==> config.mk <==
export PLATFORM = ihp-sg13g2
export DESIGN_NAME = mips_fetch_stage
export DESIGN_NICKNAME = d
export VERILOG_FILES = /design/src/rtl/mips_fetch_stage.sv
export SDC_FILE = /design/constraint.sdc
export NUM_CORES = 1
export LEC_CHECK = 0
export ABC_AREA = 1
export ABC_CLOCK_PERIOD_IN_PS = 2800
export BUFFER_PORTS_ARGS = -buffer_cell sg13g2_buf_2
export CAP_MARGIN = 20
export CORE_MARGIN = 24
export CORE_UTILIZATION = 45
export DETAILED_ROUTE_END_ITERATION = 6
export PLACE_DENSITY = 0.74
export SYNTH_ARGS = -nofsm -noshare
export SYNTH_HDL_FRONTEND = slang
export SYNTH_SLANG_ARGS = --single-unit
==> constraint.sdc <==
create_clock -name i_clk -period 2.8 [get_ports i_clk]
set_clock_uncertainty 0.15 [all_clocks]
set_input_delay 0.42 -clock i_clk [delete_from_list [all_inputs] [get_ports i_clk]]
set_output_delay 0.42 -clock i_clk [all_outputs]
set_load 0.02 [all_outputs]
==> src/rtl/mips_fetch_stage.sv <==
// Instruction-fetch stage: PC register, req/ack fetch FSM and next-PC selection.
// Define MIPS_FETCH_PERF_CNT_EN to add the saturating o_fetch_cnt counter.
module mips_fetch_stage #(
  parameter logic [31:0] RESET_PC = 32'h0000_0000,
  parameter int          ADDR_W   = 32
) (
  input  logic              i_clk,
  input  logic              i_reset,
  output logic              o_imem_req,
  output logic [ADDR_W-1:0] o_imem_addr,
  input  logic              i_imem_ack,
  input  logic [31:0]       i_imem_rdata,
  output logic              o_valid,
  output logic [31:0]       o_instr,
  output logic [5:0]        o_op_code,
  output logic [ADDR_W-1:0] o_pc,
  output logic [ADDR_W-1:0] o_pc_plus4,
  input  logic              i_stall,
  input  logic              i_is_jump,
  input  logic              i_is_branch,
  input  logic              i_alu_zero
`ifdef MIPS_FETCH_PERF_CNT_EN
  ,
  output logic [31:0]       o_fetch_cnt
`endif
);

  typedef enum logic [1:0] {
    IDLE,
    REQ,
    VALID
  } state_t;

  state_t            state;
  logic [ADDR_W-1:0] pc;
  logic [ADDR_W-1:0] next_pc;
  logic [ADDR_W-1:0] branch_off;

  // The request address is the PC itself; it only moves on consumption,
  // so it is stable for the whole REQ period.
  assign o_imem_addr = pc;
  assign o_op_code   = o_instr[31:26];

  // NOTE: every path assigns next_pc, so no latch is inferred.
  always_comb begin
    branch_off = {{14{o_instr[15]}}, o_instr[15:0], 2'b00};
    if (i_is_jump) begin
      next_pc = {o_pc_plus4[31:28], o_instr[25:0], 2'b00};
    end else if (i_is_branch && i_alu_zero) begin
      next_pc = o_pc_plus4 + branch_off;
    end else begin
      next_pc = o_pc_plus4;
    end
  end

  // NOTE: sequential state uses non-blocking assignments only, so every
  // register samples pre-edge values regardless of statement order.
  always_ff @(posedge i_clk or negedge i_reset) begin
    if (!i_reset) begin
      state      <= IDLE;
      pc         <= RESET_PC;
      o_imem_req <= 1'b0;
      o_valid    <= 1'b0;
      o_instr    <= 32'h0000_0000;
      o_pc       <= RESET_PC;
      o_pc_plus4 <= RESET_PC + 32'd4;
    end else begin
      case (state)
        IDLE: begin
          state      <= REQ;
          o_imem_req <= 1'b1;
        end
        REQ: begin
          if (i_imem_ack) begin
            o_instr    <= i_imem_rdata;
            o_pc       <= pc;
            o_pc_plus4 <= pc + 32'd4;
            o_valid    <= 1'b1;
            o_imem_req <= 1'b0;
            state      <= VALID;
          end
        end
        VALID: begin
          // Decision inputs only matter on the consuming edge.
          if (!i_stall) begin
            pc         <= next_pc;
            o_valid    <= 1'b0;
            o_imem_req <= 1'b1;
            state      <= REQ;
          end
        end
        default: begin
          state      <= IDLE;
          o_imem_req <= 1'b0;
          o_valid    <= 1'b0;
        end
      endcase
    end
  end

`ifdef MIPS_FETCH_PERF_CNT_EN
  always_ff @(posedge i_clk or negedge i_reset) begin
    if (!i_reset) begin
      o_fetch_cnt <= 32'h0000_0000;
    end else if (state == REQ && i_imem_ack && o_fetch_cnt != 32'hFFFF_FFFF) begin
      o_fetch_cnt <= o_fetch_cnt + 32'd1;
    end
  end
`endif

endmodule

Yosys cells after proc, flatten, opt, wreduce, memory -nomap -nowiden
Index checks and enable logic that the tools add are counted.

cells by class
  add/sub/neg operators = 2
  equal/unequal tests = 4
  muxes and demuxes = 11
  bitwise gates (word level) = 2
  reduce and logical (&&, ||, !) cells = 6

operators by type and width
  operator                                                         count
  32-bit 2-to-1 mux                                                2
  32-bit by 3-bit adder with 32-bit output, second input constant  1
  32-bit adder                                                     1
  1-bit one-hot mux with 3 select lines                            2
  2-bit one-hot mux with 3 select lines                            1
  2-bit AND reduction                                              3
  1-bit 2-to-1 mux                                                 4
  2-bit 2-to-1 mux                                                 2
  2-bit inequality test, second input constant                     2
  3-bit AND reduction                                              1
  2-bit by 1-bit == test with 1-bit output, second input constant  1
  2-bit == test, second input constant                             1
  2-bit zero test                                                  1
  1-bit NOT                                                        2
  1-bit logical AND                                                1

storage, ports and cells
  register bits after elaboration = 132
  input port bits = 39

Logic depth before layout (Yosys ltp)
Gate-level depths: netlist of the first run.

  word-level depth = 3
  depth in mapped cells = 34

Worst setup path before layout of the first run
No wires, ideal clock.

  path kind = flip-flop to flip-flop
  start = reg pc[2], in the netlist o_imem_addr[2]
  end = reg o_pc_plus4[31]
  arrival = 2385 ps
  setup slack = 139 ps
  cell stages (with the launch flop) = 35
  buffers on the path = 0
  cell sequence = dfrbpq_1 nand2_2 nor2_2 inv_2 nor2_2 inv_2 nor2_2 inv_2 nor2_2 inv_2 nor2_2 nand2_2 nor2_2 nand2_2 nor2_2 nand2_2 nor2_2 nand2_2 nor2_2 nand2_2 nor2_2 nand2_2 nor2_2 nand2_2 nor2_2 nand2_2 nor2_2 nand2_2 nor2_2 nand2_2 nor2_2 nand2_2 nor2_2 xnor2_1 o21ai_1

on the way
  word-level cells in the longest chain between the ends = 1

RTL lines
  element                                   RTL line  source
  start: declaration                        35        logic [ADDR_W-1:0] pc;
  start signal: assignment                  86        pc <= next_pc;
  32-bit by 3-bit adder with 32-bit output  77        o_pc_plus4 <= pc + 32'd4;
  end signal: assignment                    66        o_pc_plus4 <= RESET_PC + 32'd4;
  end signal: assignment                    77
  end: declaration                          17        output logic [ADDR_W-1:0] o_pc_plus4,

Every way passes these cells.
A chain may end at the register's enable or synchronous reset.

Worst setup path in the final report of the first run
  start = reg pc[3], in the netlist o_imem_addr[3]
  end = reg o_pc_plus4[31]

The elaborated chain is that of the path after synthesis.

==> run_results.csv, run 1 <==
group,metric,value,unit
finish,layout_commonest_cell,"buf_2",
floorplan,die_area,46000,um^2
global_routing,grt_max_degree,17,
finish,multi_input_area,5270,um^2
pwr,p_clk_frac,0.229,
timing,layout_min_cycle_time,2.71,ns
routing,drt_iter0_markers,383,
worst_setup_path,crit_start,"o_imem_addr[3]",
clocking,cts_sinks,129,
timing,fmax,369,MHz
floorplan,num_rows,43,
place,io_buffers,174,
synth,syn_inst,817,
finish,antenna_cells,0,
place,dp_cells,1023,
synth,synth.distinct_cells,23,
synth,synth_nets,856,
timing,hold_viol,0,
pwr,power_density,639,nW/um^2
floorplan,dieWidth,214,um
status,outcome,"complete, but fails checks",
clocking,clockBufferDepth,3,
job,maxCapViolCount,0,
worst_setup_path,slowest_stage,"dfrbpq_2",
floorplan,num_io_pins,175,
pwr,ir_worst_vdd,9790,uV
clocking,clk_pin_slew,0.02,ns
global_routing,grt_pass1_wl,44100,um
clocking,clk_latency,0.37,ns
pwr,power_frac_comb,0.364,
timing,drv_fanout,1,
synth,ys_seq_elements,129,
worst_setup_path,reg2reg_from,"o_imem_addr[3]",
worst_setup_path,end_kind,"flop",
global_routing,antenna_found_initial,0,
routing,wirelength,28900,um
timing,fin_tns_setup,0,ns
clocking,cts_tree,"built",
pwr,p_leak,0.792,uW
synth,synthesis.area,12500,um^2
worst_setup_path,arrival,2.80,ns
synth,seq_area_frac_synth,0.507,
place,post-dp-hpwl,22800,um
finish,layout_common_cells,"181 x buf_2, 124 x dfrbpq_1, 122 x nand2_1",
worst_setup_path,cp.required,2.89,ns
routing,detail-route-antenna-nets,0,
routing,wl_per_cell,26.1,um
finish,fillers,1436,
floorplan,start_util,0.462,
timing,slew_viol_final,0,
worst_setup_path,max_stage_delay,0.19,ns
timing,finalSetupViolations,0,
worst_setup_path,critical_path_class,"flop to flop",
finish,layout.cells.non_filler,1110,
pwr,power_switching_share,0.335,
worst_setup_path,path_common_cell,"nor2_2",
global_routing,grt_pass1_vias,6441,
routing,num_vias,6388,
timing,rsz0062_at_grt,"true",
timing,slew_headroom,0.830,
pwr,p_seq_frac,0.407,
global_routing,overflow,0,
worst_hold_path,hold_class,"primary input to flop",
status,violations,"fanout limit",
routing,drcViolationCount,0,
routing,dr.pass1.iters,4,
worst_setup_path,cp-start-kind,"flop",
routing,via_per_inst,5.75,
clocking,htreeDepth,5,
timing,finalCritPeriodShare,0.968,
clocking,cts-root-buf,"buf_8",
place,gp_congestion,0.544,
floorplan,core,27000,um^2
timing,fin_hold_ws,0.0707,ns
finish,seq_area,6330,um^2
worst_hold_path,worstHoldStart,"i_imem_ack",
floorplan,taps,0,
global_routing,grt_util_all_layers,0.0839,
floorplan,dieHeight,214,um
worst_setup_path,crit_fanout,3,
synth,syn-mean-instance-area,15.3,um^2
finish,drive_above_1_share,0.255,
finish,nets,1150,
timing,max_slew.worst_pin.slew,0.427,ns
pwr,power_switching,3450,uW
finish,syn_to_final_growth,29.4,%
synth,synth_warnings,1,
clocking,cts_buffers,49,
pwr,p_int,6860,uW
==> metal layers <==
metal   global-route usage  wire, um  up-vias
Metal1                   -         -     3412
Metal2               0.205     15100     2835
Metal3               0.138     12900      136
Metal4                   0       850        5
Metal5                   0        82        -
==> area by class of cell <==
cell class | count | share of cell area
flip-flops and latches | 129 | 0.392
clock inverters | 1 | 0.000337
repair buffers | 286 | 0.149
multi-input cells | 534 | 0.327
clock buffers | 49 | 0.0932
inverters | 111 | 0.0382
==> stage by stage <==
step            util  instance area [um^2]  total power [uW]  setup slack, ns
6_report       0.598                 16100             10300           0.0885
5_1_grt        0.598                 16100             10900           -0.172
4_1_cts        0.589                 15900             10300          0.00333
3_5_place_dp   0.529                 14300              7860          -0.0883
3_3_place_gp   0.529                 14300              7770           0.0441
2_1_floorplan      -                 12500              6470            0.139
==> path summary, 6_finish.rpt <==
check / end / slack (ns) / depth (start not counted)
max reg2reg: o_pc_plus4[31] / 0.09 / 34
min reg2reg: o_pc[21] / 0.14 / 2
max: o_pc_plus4[31] / 0.09 / 34
min in group asynchronous: o_imem_addr[19] / 0.14 / 1
min: state[0] / 0.07 / 2
max in group asynchronous: o_pc[6] / 1.61 / 4
==> synth_stat cells <==
library cell | number | area [um^2]
a21o_1 | 1 | 12.7
a21oi_1 | 63 | 572
a221oi_1 | 26 | 377
a22oi_1 | 28 | 304
and2_1 | 6 | 54.4
buf_1 | 43 | 312
dfrbpq_1 | 129 | 6320
inv_1 | 106 | 577
inv_2 | 5 | 36.3
mux2_1 | 25 | 454
nand2_1 | 132 | 958
nand2_2 | 12 | 131
nand2b_1 | 8 | 72.6
nand3_1 | 41 | 372
nand3b_1 | 14 | 178
nor2_1 | 53 | 385
nor2_2 | 16 | 174
nor2b_1 | 4 | 36.3
nor3_1 | 2 | 18.1
o21ai_1 | 66 | 599
or2_1 | 2 | 18.1
xnor2_1 | 24 | 348
xor2_1 | 11 | 160
==> state kept, by name, summed over array words and instances (netlist names) <==
register	flops
o_instr	32
o_pc	32
o_imem_addr	32
state	2
o_valid	1
o_pc_plus4	30
==> cells by family after synthesis <==
family          share of synthesized area
compound gates                      0.150
xor+xnor                           0.0407
buf+inv                            0.0742
flops                               0.507
mux                                0.0364
simple gates                        0.192
==> worst max-delay path, delay by kind of cell, from the launching register on <==
kind,cells,cell delay [ns]
AOI/OAI and AO/OA,1,0.06
xor gates and xnor gates,1,0.09
buffers and inverters,4,0.17
DFF,1,0.19
and+or+nand+nor,28,1.94
==> power groups by stage <==
stage	Combinational (uW)	Sequential [uW]	Clock [uW]
after floorplan	1920	4550	0
after global placement	3590	4180	0
after detailed placement	3660	4200	0
after CTS	3680	4190	2380
final	3760	4190	2360
after global routing	4180	4290	2470
==> repair_timing <==
action	in CTS	in global routing
pin swaps	9	14
hold buffers	0	0
endpoints found under the setup margin	2	11
setup buffers	12	25
gates resized for setup	0	20
cloned	0	0
Power figures use the tool's default switching activity.
==> inputs of run 2 (changes only) <==
Settings changed: CORE_UTILIZATION 45 to 56, CTS_BUF_LIST set to sg13g2_buf_4 sg13g2_buf_8, PLACE_DENSITY 0.74 to 0.89, RECOVER_POWER set to 100.
==> run 2 against run 1 <==
Net effect: the run ends with fanout limit, setup timing unresolved; via count up 6.5%; critical path depth up 1; total power down 4.3%; sequential share of layout area up 0.46 points; final area down 1.2%; critical path type unchanged; largest cell class unchanged; largest power group unchanged; highest routed layer unchanged.
==> run_results.csv, run 2 (same netlist as run 1, synthesis figures left out) <==
group,metric,value,unit
status,outcome,"complete, but fails checks",
status,violations,"fanout limit, setup timing",
floorplan,taps,0,
place,place_ws,-0.0362,ns
routing,wl_per_cell,26.9,um
timing,fin_hold_ws,0.134,ns
place,dp_cells,1019,
routing,drt_iter0_markers,472,
global_routing,overflow,0,
worst_setup_path,max_stage_delay,0.19,ns
clocking,clk_latency,0.30,ns
pwr,ir_worst_vdd,8680,uV
finish,antenna_cells,0,
timing,drv_fanout,1,
finish,syn_to_final_growth,27.8,%
worst_setup_path,reg2reg_from,"o_imem_addr[2]",
worst_hold_path,hold_class,"primary input to flop",
clocking,cts_tree,"built",
timing,finalCritPeriodShare,1.01,
place,io_buffers,174,
worst_setup_path,cp.required,2.83,ns
global_routing,grt_pass1_wl,46300,um
worst_setup_path,path_delay_family,"simple AND/OR/NAND/NOR gates",
worst_setup_path,critical_path_class,"flop to flop",
timing,finalSetupViolations,2,
finish,fillers,934,
routing,dr.pass1.iters,5,
place,gp_congestion,0.564,
worst_setup_path,slowest_stage,"dfrbpq_1",
finish,layout_commonest_cell,"buf_2",
floorplan,dieHeight,197,um
finish,nets,1172,
worst_setup_path,timing.critical_path.buf_inv,5,
clocking,clockBufferDepth,3,
worst_setup_path,crit_fanout,3,
clocking,cts-root-buf,"buf_8",
global_routing,grt_pass1_vias,6614,
pwr,p_leak,0.458,uW
job,maxCapViolCount,0,
timing,fin_ws,-0.0236,ns
routing,detail-route-antenna-nets,0,
place,post-dp-hpwl,21800,um
timing,rsz0062_at_grt,"true",
timing,fmax,354,MHz
clocking,htreeDepth,5,
floorplan,start_util,0.583,
floorplan,num_rows,38,
routing,metal3_length,12800,um
global_routing,grt_max_degree,17,
routing,num_vias,6801,
global_routing,antenna_found_initial,0,
routing,wl_metal2,16100,um
timing,slew_viol_final,0,
worst_setup_path,arrival,2.85,ns
floorplan,dieWidth,197,um
clocking,cts_sinks,129,
routing,drcViolationCount,0,
finish,layout.cells.non_filler,1132,
timing,layout_min_cycle_time,2.82,ns
worst_setup_path,cp-start-kind,"flop",
routing,wirelength,30400,um
clocking,cts.hold.buffers_added,0,
timing,hold_viol,0,
worst_setup_path,end_kind,"flop",
pwr,power_density,619,nW/um^2
routing,via_per_inst,6.01,
floorplan,core,21400,um^2
finish,drive_above_1_share,0.246,
floorplan,die_area,38900,um^2
timing,max_slew.worst_pin.slew,0.458,ns
floorplan,num_io_pins,175,
worst_hold_path,worstHoldStart,"i_imem_ack",
global_routing,grt_util_all_layers,0.103,
clocking,clk_pin_slew,0.02,ns
finish,layout_common_cells,"182 x buf_2, 126 x buf_1, 126 x dfrbpq_1",
routing,dr_wl_metal4,1570,um
timing,slew_headroom,0.817,
clocking,cts_buffers,49,
worst_setup_path,path_common_cell,"nor2_2",
worst_setup_path,crit_start,"o_imem_addr[2]",
## run 2: per-stage QoR
step | util | power (uW) | instance area [um^2] | TNS, ns
3_3_place_gp | 0.667 | 7700 | 14300 | 0
6_report | 0.746 | 9870 | 15900 | -0.0393
5_1_grt | 0.746 | 10500 | 15900 | -1.14
2_1_floorplan | - | 6470 | 12500 | 0
4_1_cts | 0.738 | 9760 | 15800 | 0
3_5_place_dp | 0.667 | 7810 | 14300 | -0.0429
## run 2: worst register-to-register path: cells and delay by family, from the launching register on
| family | cells | stage delay, ns |
|---|---|---|
| compound gates | 1 | 0.06 |
| xor+xnor | 1 | 0.09 |
| buf+inv | 5 | 0.25 |
| flops | 1 | 0.19 |
| simple gates | 28 | 1.95 |
## run 2: repair_timing
action | CTS | global route
pin swaps | 9 | 13
hold endpoints to repair | 0 | 0
endpoints found under the setup margin | 3 | 12
setup buffers | 48 | 24
resized for setup | 1 | 26
cloned | 0 | 0
## run 2: power by group
group / switching (uW) / internal, uW
Combinational: 2310 / 1460
Clock: 621 / 1280
Sequential: 513 / 3680
## run 2: layer usage
| metal | vias up | track usage | part of all wire |
|---|---|---|---|
| Metal1 | 3444 | - | - |
| Metal5 | - | 0 | 0.00049 |
| Metal2 | 3072 | 0.267 | 0.53 |
| Metal4 | 3 | 0.00261 | 0.051 |
| Metal3 | 282 | 0.156 | 0.42 |
## run 2: path summary, 6_finish.rpt
check	to	slack, ns	depth (start not counted)
max in group asynchronous	o_pc_plus4[31]	1.43	4
hold reg to reg	o_pc[14]	0.13	2
setup reg to reg	o_pc_plus4[31]	-0.02	35
hold / removal	state[0]	0.13	2
min in group asynchronous	o_pc[10]	0.53	2
setup / recovery	o_pc_plus4[31]	-0.02	35
## run 2: area by class of cell
class | count | area [um^2] | area share
clock inverters | 1 | 5.44 | 0.000342
inverters | 111 | 619 | 0.0388
multi-input cells | 534 | 5270 | 0.330
repair buffers | 308 | 2570 | 0.161
flip-flops and latches | 129 | 6330 | 0.397
clock buffers | 49 | 1160 | 0.0725
==> inputs of run 3 (changes only) <==
Settings changed: GPL_TIMING_DRIVEN set to 0.
==> run 3 against run 2 <==
Net effect: the flow still finishes with violations (fanout limit, setup timing); final area rose by 1.9%; critical endpoint is now o_imem_addr[9]; sequential power about the same; flip-flop and latch count stayed put; hold slack is essentially flat; core utilization rose by 1.4 points; routed wire length increased by 15%; clock power barely moved; total power increased by 3.8%; non-clock buffer count grew 39.
==> run_results.csv, run 3 (same netlist as run 1, synthesis figures left out) <==
group,metric,value,unit
worst_setup_path,crit_start,"o_instr[0]",
global_routing,grt_pass1_vias,6822,
routing,drt_iter0_markers,542,
timing,rsz0062_at_grt,"true",
job,maxCapViolCount,0,
worst_setup_path,critical_path_class,"flop to flop",
worst_setup_path,cp.required,2.82,ns
pwr,p_total,10200,uW
global_routing,grtUsagemetal3,0.178,
place,post-dp-hpwl,26000,um
timing,fin_ws,-0.0471,ns
worst_setup_path,crit_fanout,3,
finish,drive_above_1_share,0.237,
clocking,clk_pin_slew,0.03,ns
worst_setup_path,cp-start-kind,"flop",
pwr,p_leak,0.445,uW
timing,max_slew.worst_pin.slew,0.542,ns
worst_hold_path,worstHoldStart,"o_pc[9]",
timing,drv_fanout,1,
clocking,clockBufferDepth,3,
worst_hold_path,hold_path_end,"o_pc[9]",
clocking,cts_buffers,49,
place,io_buffers,174,
floorplan,taps,0,
worst_setup_path,reg2reg_from,"o_instr[0]",
worst_setup_path,end_kind,"flop",
worst_setup_path,slowest_stage,"dfrbpq_1",
worst_setup_path,arrival,2.87,ns
finish,design_area,16200,um^2
routing,via_per_inst,6.23,
finish,layout_common_cells,"177 x buf_1, 169 x buf_2, 121 x dfrbpq_1",
floorplan,core,21400,um^2
worst_setup_path,reg2reg_slack,-0.05,ns
global_routing,antenna_found_initial,0,
worst_hold_path,hold_class,"flop to flop",
global_routing,busiest_layer,"Metal2",
pwr,ir_worst_vdd,19700,uV
timing,fin_hold_ws,0.134,ns
routing,wirelength,34900,um
timing,slew_viol_final,0,
global_routing,grt_max_degree,17,
place,placed_cell_area,14500,um^2
status,outcome,"complete, but fails checks",
place,gp_congestion,0.565,
worst_setup_path,r2r_end,"o_imem_addr[9]",
global_routing,use_metal4,0.00625,
status,violations,"fanout limit, setup timing",
pwr,power_density,631,nW/um^2
worst_setup_path,rr_worst_depth,32,
routing,num_vias,7296,
clocking,clk_latency,0.31,ns
clocking,htreeDepth,5,
worst_setup_path,path_common_cell,"buf_1",
timing,slew_headroom,0.784,
worst_hold_path,whs_path_depth,2,
worst_setup_path,max_stage_delay,0.19,ns
routing,detail-route-antenna-nets,0,
timing,fmax,351,MHz
clocking,cts-root-buf,"buf_8",
finish,antenna_cells,0,
clocking,cts_sinks,129,
floorplan,die_area,38900,um^2
global_routing,overflow,0,
timing,fin_tns_setup,-0.0558,ns
finish,nets,1211,
timing,finalCritPeriodShare,1.02,
floorplan,dieHeight,197,um
timing,layout_min_cycle_time,2.85,ns
timing,finalSetupViolations,2,
floorplan,start_util,0.583,
clocking,cts_tree,"built",
routing,dr.pass1.iters,5,
finish,layout_commonest_cell,"buf_1",
global_routing,grt_util_all_layers,0.112,
global_routing,grt_pass1_wl,49300,um
global_routing,grtUsagemetal2,0.274,
floorplan,num_io_pins,175,
routing,drcViolationCount,0,
finish,syn_to_final_growth,30.2,%
place,place_ws,-0.172,ns
floorplan,dieWidth,197,um
floorplan,num_rows,38,
timing,hold_viol,0,
routing,wl_per_cell,29.8,um
[run 3: cell count changes in the layout (fill, tap and decap cells not counted), sizes merged]
cell  previous run  this run
buf            357       396
[run 3: how the worst max path moves through the flow]
stage	to	slack, ns	depth (start not counted)
after floorplan	o_pc_plus4[31]	0.14	34
after global placement	o_pc_plus4[31]	-0.07	34
after detailed placement	o_pc_plus4[31]	-0.17	34
after CTS	o_pc_plus4[31]	0.002	34
after global routing	o_imem_addr[9]	-0.22	32
final	o_imem_addr[9]	-0.05	32
[run 3: area by class of cell]
cell class              count  area, um^2
plain buffers              43         312
clock buffers              49        1160
clock inverters             1        5.44
fillers                   915        5140
inverters                 111         613
multi-input cells         534        5290
flip-flops and latches    129        6330
repair buffers            304        2530
[run 3: repair_timing]
item / 4_1_cts / 5_1_grt
gates resized for setup: 1 / 27
setup buffers: 12 / 60
hold endpoints to repair: 0 / 0
hold buffers: 0 / 0
pin swaps: 8 / 17
endpoints found under the setup margin: 3 / 9
[run 3: routing by layer]
layer   share of wire  vias to the layer above  wire (um)
Metal1              -                     3515          -
Metal2           0.48                     3353      16800
Metal3           0.43                      413      15100
Metal4          0.082                       15       2880
Metal5         0.0026                        -         91
[run 3: critical path: cells and delay by family (launching register included)]
| kind | cells | cell delay (ns) |
|---|---|---|
| AO/OA/AOI/OAI | 2 | 0.14 |
| buffers and inverters | 22 | 1.55 |
| flip-flops | 1 | 0.19 |
| AND/OR/NAND/NOR | 8 | 0.67 |
[run 3: power breakdown]
part | switching (uW) | internal [uW]
registers | 523 | 3690
clock network | 622 | 1280
logic | 2540 | 1590
[run 3: through the flow]
stage / util / cells
floorplan: - / 817
global placement: 0.657 / 991
detailed placement: 0.677 / 1049
CTS: 0.735 / 1111
global route: 0.760 / 1171
finish: 0.760 / 1171
